### src/rtl/hazard_ctrl_unit.sv
// Pipeline hazard controller for the five-stage core: forwarding, load-use,
// branch flush, multi-cycle mul/div occupancy and data-memory wait states.
module hazard_ctrl_unit #(
  parameter int RA_W   = 5,
  parameter int MD_LAT = 4,
  parameter int CNT_W  = 16
) (
  input  logic             clk,
  input  logic             rst_n,
  input  logic [RA_W-1:0]  rs1D,
  input  logic [RA_W-1:0]  rs2D,
  input  logic [RA_W-1:0]  rs1E,
  input  logic [RA_W-1:0]  rs2E,
  input  logic [RA_W-1:0]  rdE,
  input  logic [RA_W-1:0]  rdM,
  input  logic [RA_W-1:0]  rdW,
  input  logic             regWriteM,
  input  logic             regWriteW,
  input  logic             resultSrcE0,
  input  logic [1:0]       pcSrcE,
  input  logic             mdStartE,
  input  logic             memReqM,
  input  logic             memReadyM,
  input  logic             clrStats,
  output logic [1:0]       forwardAE,
  output logic [1:0]       forwardBE,
  output logic             stallF,
  output logic             stallD,
  output logic             stallE,
  output logic             stallM,
  output logic             flushD,
  output logic             flushE,
  output logic             flushM,
  output logic             flushW,
  output logic             mdBusy,
  output logic [CNT_W-1:0] stallCount
);

  localparam int CW = (MD_LAT > 1) ? $clog2(MD_LAT + 1) : 1;
  localparam logic [CW-1:0] CNT_LOAD = CW'(MD_LAT - 1);
  localparam logic [CW-1:0] CNT_ONE  = CW'(1);
  localparam bit MULTI = (MD_LAT > 1);

  typedef enum logic {IDLE = 1'b0, MD_BUSY = 1'b1} md_state_t;

  md_state_t        r_state;
  logic [CW-1:0]    r_cnt;
  logic [CNT_W-1:0] r_stall_cnt;

  logic w_mem_stall;
  logic w_md_stall;
  logic w_stall_e;
  logic w_branch;
  logic w_load_use;
  logic w_lw_stall;

  function automatic logic [1:0] fwd_sel(input logic [RA_W-1:0] rs);
    if (rs == '0)                   return 2'b00;
    else if (rs == rdM && regWriteM) return 2'b10;
    else if (rs == rdW && regWriteW) return 2'b01;
    else                             return 2'b00;
  endfunction

  assign forwardAE = fwd_sel(rs1E);
  assign forwardBE = fwd_sel(rs2E);

  // Mul/div stalls Execute from its first cycle; the release cycle (cnt==1) lets it advance.
  assign w_mem_stall = memReqM && !memReadyM;
  assign w_md_stall  = ((r_state == IDLE) && mdStartE && MULTI) ||
                       ((r_state == MD_BUSY) && (r_cnt > CNT_ONE));
  assign w_stall_e   = w_mem_stall || w_md_stall;
  assign w_branch    = (pcSrcE != 2'b00) && !w_stall_e;
  assign w_load_use  = resultSrcE0 && (rdE != '0) && ((rs1D == rdE) || (rs2D == rdE));
  assign w_lw_stall  = w_load_use && !w_stall_e && !w_branch;

  assign stallF = w_stall_e || w_lw_stall;
  assign stallD = w_stall_e || w_lw_stall;
  assign stallE = w_stall_e;
  assign stallM = w_mem_stall;
  assign flushW = w_mem_stall;
  assign flushM = w_md_stall && !w_mem_stall;
  assign flushD = w_branch;
  assign flushE = w_branch || w_lw_stall;
  assign mdBusy = (r_state == MD_BUSY);
  assign stallCount = r_stall_cnt;

  always_ff @(posedge clk or negedge rst_n) begin
    if (!rst_n) begin
      r_state <= IDLE;
      r_cnt   <= '0;
    end else begin
      case (r_state)
        IDLE: begin
          if (mdStartE && MULTI && !w_mem_stall) begin
            r_state <= MD_BUSY;
            r_cnt   <= CNT_LOAD;
          end
        end
        MD_BUSY: begin
          if (!w_mem_stall) begin
            r_cnt <= r_cnt - CNT_ONE;
            if (r_cnt == CNT_ONE) r_state <= IDLE;
          end
        end
        default: r_state <= IDLE;
      endcase
    end
  end

  always_ff @(posedge clk or negedge rst_n) begin
    if (!rst_n)                      r_stall_cnt <= '0;
    else if (clrStats)               r_stall_cnt <= '0;
    else if (stallF && r_stall_cnt != '1) r_stall_cnt <= r_stall_cnt + 1'b1;
  end

endmodule

### config.mk
export PLATFORM = asap7
export DESIGN_NAME = hazard_ctrl_unit
export DESIGN_NICKNAME = d
export VERILOG_FILES = /design/src/rtl/hazard_ctrl_unit.sv
export SDC_FILE = /design/constraint.sdc
export NUM_CORES = 1
export LEC_CHECK = 0
export CAP_MARGIN = 20
export CORE_MARGIN = 3
export CORE_UTILIZATION = 58
export CORNER = TC
export DETAILED_ROUTE_END_ITERATION = 10
export DONT_BUFFER_PORTS = 1
export PLACE_DENSITY_LB_ADDON = 0.05
export SYNTH_ARGS = -nofsm -noshare
export SYNTH_HDL_FRONTEND = slang
export SYNTH_SLANG_ARGS = --single-unit
### constraint.sdc
# times in ps, capacitances in fF
create_clock -name clk -period 455 [get_ports clk]
set_clock_uncertainty 5 [all_clocks]
set_input_delay 22.75 -clock clk [delete_from_list [all_inputs] [get_ports clk]]
set_output_delay 22.75 -clock clk [all_outputs]
set_load 10 [all_outputs]
==> impl_metrics.yaml <==
setup_path:
  crit_fanout: 6
  required_ps: 427
  crit_path_end_kind: "output port"
  critical_path_class: "reg -> out"
  startpoint_type: "flip-flop"
  arrival_ps: 353
logic_synthesis:
  synth_top_area_share_pct: 30.3
  seq_area_frac_synth_pct: 30.3
  synth_common_cells: "INVx1 (32), XNOR2x2 (30), DFFASRHQNx1 (20)"
  synth-async-reset-ratio_pct: 100
  synth_top_area_cell: "DFFASRHQNx1"
  syn_avg_cell_area_um2: 0.129
  ys_ff_latch: 20
  syn_area_um2: 25.0
  synth_area_leaders: "DFFASRHQNx1 (30%), XNOR2x2 (19%), INVx1 (5.6%)"
  ys.flop_type: "DFFASRHQNx1"
  yosysMostFrequentCell: "INVx1"
  synth_warnings: 1
  synth_cell_types: 29
  synth_cells: 194
layout:
  areaGrowthSynthToFinish_pct: 11.7
  final_util_pct: 68.9
  nets: 272
  final_layout_size_suffix_gt1_share_pct: 30.8
  diodes: 0
cts:
  cts-root-buf: "BUFx2"
  cts_tree: "done"
  clock_latency_ps: 47
  ctsResizeCount: 0
  clkTransAtPathRegs_ps: 32
  clock_tree.htree_level_count: 1
  clock-sinks: 20
  cts_buffer_depth: 2
  cts_buffers: 3
sta:
  rsz0062_at_grt: "no"
  finalSetupViolCount: 0
  setup_slack_ps: 74.3
  fin_tns_setup_ps: 0
  period_share_pct: 83.7
  post-route-min-period_ps: 381
  finalHoldViolCount: 0
  finalMaxSlewViolations: 0
  fmax_mhz: 2630
  tightest_slew_ps: 124
  maxSlewHeadroom_pct: 61.4
die:
  die_h_um: 12.6
  die_w_um: 12.6
  dieArea_um2: 158
  initial_utilization_pct: 61.7
  row_count: 23
  coreArea_um2: 40.6
  ios: 75
placement:
  place_congestion: 0.540
  dp_hpwl_um: 579
  place_ws_ps: 91.6
  numPortBuffers: 0
global_routing:
  grt_overflow: 0
  grt_util_all_layers_pct: 5.06
  grt_max_degree: 21
  grt_pass1_wl_um: 1010
  grt_pass1_vias: 1946
detailed_routing:
  vias_per_cell: 7.00
  drc: 0
  dr.pass1.iters: 4
  wl_um: 675
  routedWlPerCell_um: 2.50
  ant_nets: 0
  drt_iter0_drc: 59
  num_vias: 1889
power_and_ir_drop:
  p_leak_nw: 19.4
  sw_frac_of_total_pct: 52.2
  comb_power_share_pct: 62.3
  power_density_mw_per_mm2: 7420
  clock_power_share_pct: 10.6
  internal_power_mw: 0.0992
  power_frac_seq_pct: 27.1
  p_sw_mw: 0.108
  ir_drop_uv: 3650
run_status:
  status: "finished, final reports clean"
min_path:
  hp-class: "in -> reg"
run:
  maxCapViolations: 0
==> flip-flops by register name, summed over array words and instances (netlist names) <==
register / flops
mdBusy: 1
stallCount: 16
r_cnt: 3
==> timing repair <==
| item | in CTS | in global routing |
|---|---|---|
| hold buffers | 8 | 0 |
| endpoints found under the hold margin | 29 | 0 |
| setup buffers | 0 | 0 |
==> power by group through the flow <==
stage / logic (mW) / clock network (mW) / registers (mW)
2_1_floorplan: 0.119 / 0 / 0.0562
3_3_place_gp: 0.126 / 0 / 0.0571
3_5_place_dp: 0.127 / 0 / 0.0574
4_1_cts: 0.131 / 0.0224 / 0.0561
5_1_grt: 0.135 / 0.0239 / 0.0568
6_report: 0.129 / 0.0220 / 0.0563
==> layout make-up <==
cell class / count / area (um2)
Inverter: 33 / 1.46
Multi-Input combinational cell: 134 / 15.3
Tie cell: 20 / 0.875
Fill cell: 217 / 12.6
Clock buffer: 3 / 0.219
Sequential cell: 20 / 7.58
Tap cell: 46 / 1.34
Timing Repair Buffer: 14 / 1.17
==> cell families (layout without fill, tap and decap cells) <==
family / Yosys count / in the layout / synth area share (%)
other: 1 / 20 / 0.175
buffers and inverters: 39 / 50 / 8.33
XOR/XNOR: 31 / 31 / 19.9
AND/OR/NAND/NOR: 71 / 71 / 27.9
AO/OA/AOI/OAI: 32 / 32 / 13.4
flip-flops: 20 / 20 / 30.3
==> worst max-delay path, cell delays in order (launching register included) <==
cell         delay [ps]
DFFASRHQNx1          71
INVx1                14
BUFx3                36
OR2x2                34
AO21x1               33
BUFx3                40
NOR2x1               22
AO21x1               28
BUFx6f               24
==> metal layers <==
layer / wire, um / track usage [%]
M7: 0 / 0
M2: 142 / 6.17
M6: 0 / 0
M5: 95 / 4.16
M4: 135 / 4.93
M3: 301 / 9.99
==> through the flow <==
| stage | instances | area (um2) | power (mW) | hold WS (ps) |
|---|---|---|---|---|
| after floorplan | 213 | 25.9 | 0.175 | -3.41 |
| after global placement | 259 | 27.1 | 0.183 | -2.78 |
| after detailed placement | 259 | 27.1 | 0.185 | -2.74 |
| after CTS | 270 | 27.9 | 0.209 | 2.15 |
| after global routing | 270 | 27.9 | 0.216 | 2.65 |
| final | 270 | 27.9 | 0.207 | 3.13 |
==> cell usage in the layout (no fill, tap or decap), drive strengths merged, types with 2 or more instances in the layout <==
cell type	netlist	final
AND2	3	3
AND3	13	13
AND4	7	7
AND5	8	8
AO21	15	15
AOI21	5	5
AOI211	2	2
BUF	6	17
DFFASRHQN	20	20
INV	33	33
NAND2	7	7
NOR2	10	10
OA21	7	7
OR2	5	5
OR3	5	5
OR4	7	7
OR5	5	5
TIEHI	1	20
XNOR2	31	31
==> path summary, 6_finish.rpt <==
check                      slack, ps  depth (start not counted)           from              to
hold reg to reg                   65                          1       r_cnt[1]        r_cnt[1]
setup / recovery                  74                          8         mdBusy          flushE
setup reg to reg                  85                          6  stallCount[3]   stallCount[0]
hold / removal                     3                          3       mdStartE        r_cnt[0]
max in group asynchronous        412                          3          rst_n  stallCount[14]
min in group asynchronous          8                          3          rst_n   stallCount[1]
Note: power is estimated with default switching activity, not from simulation.
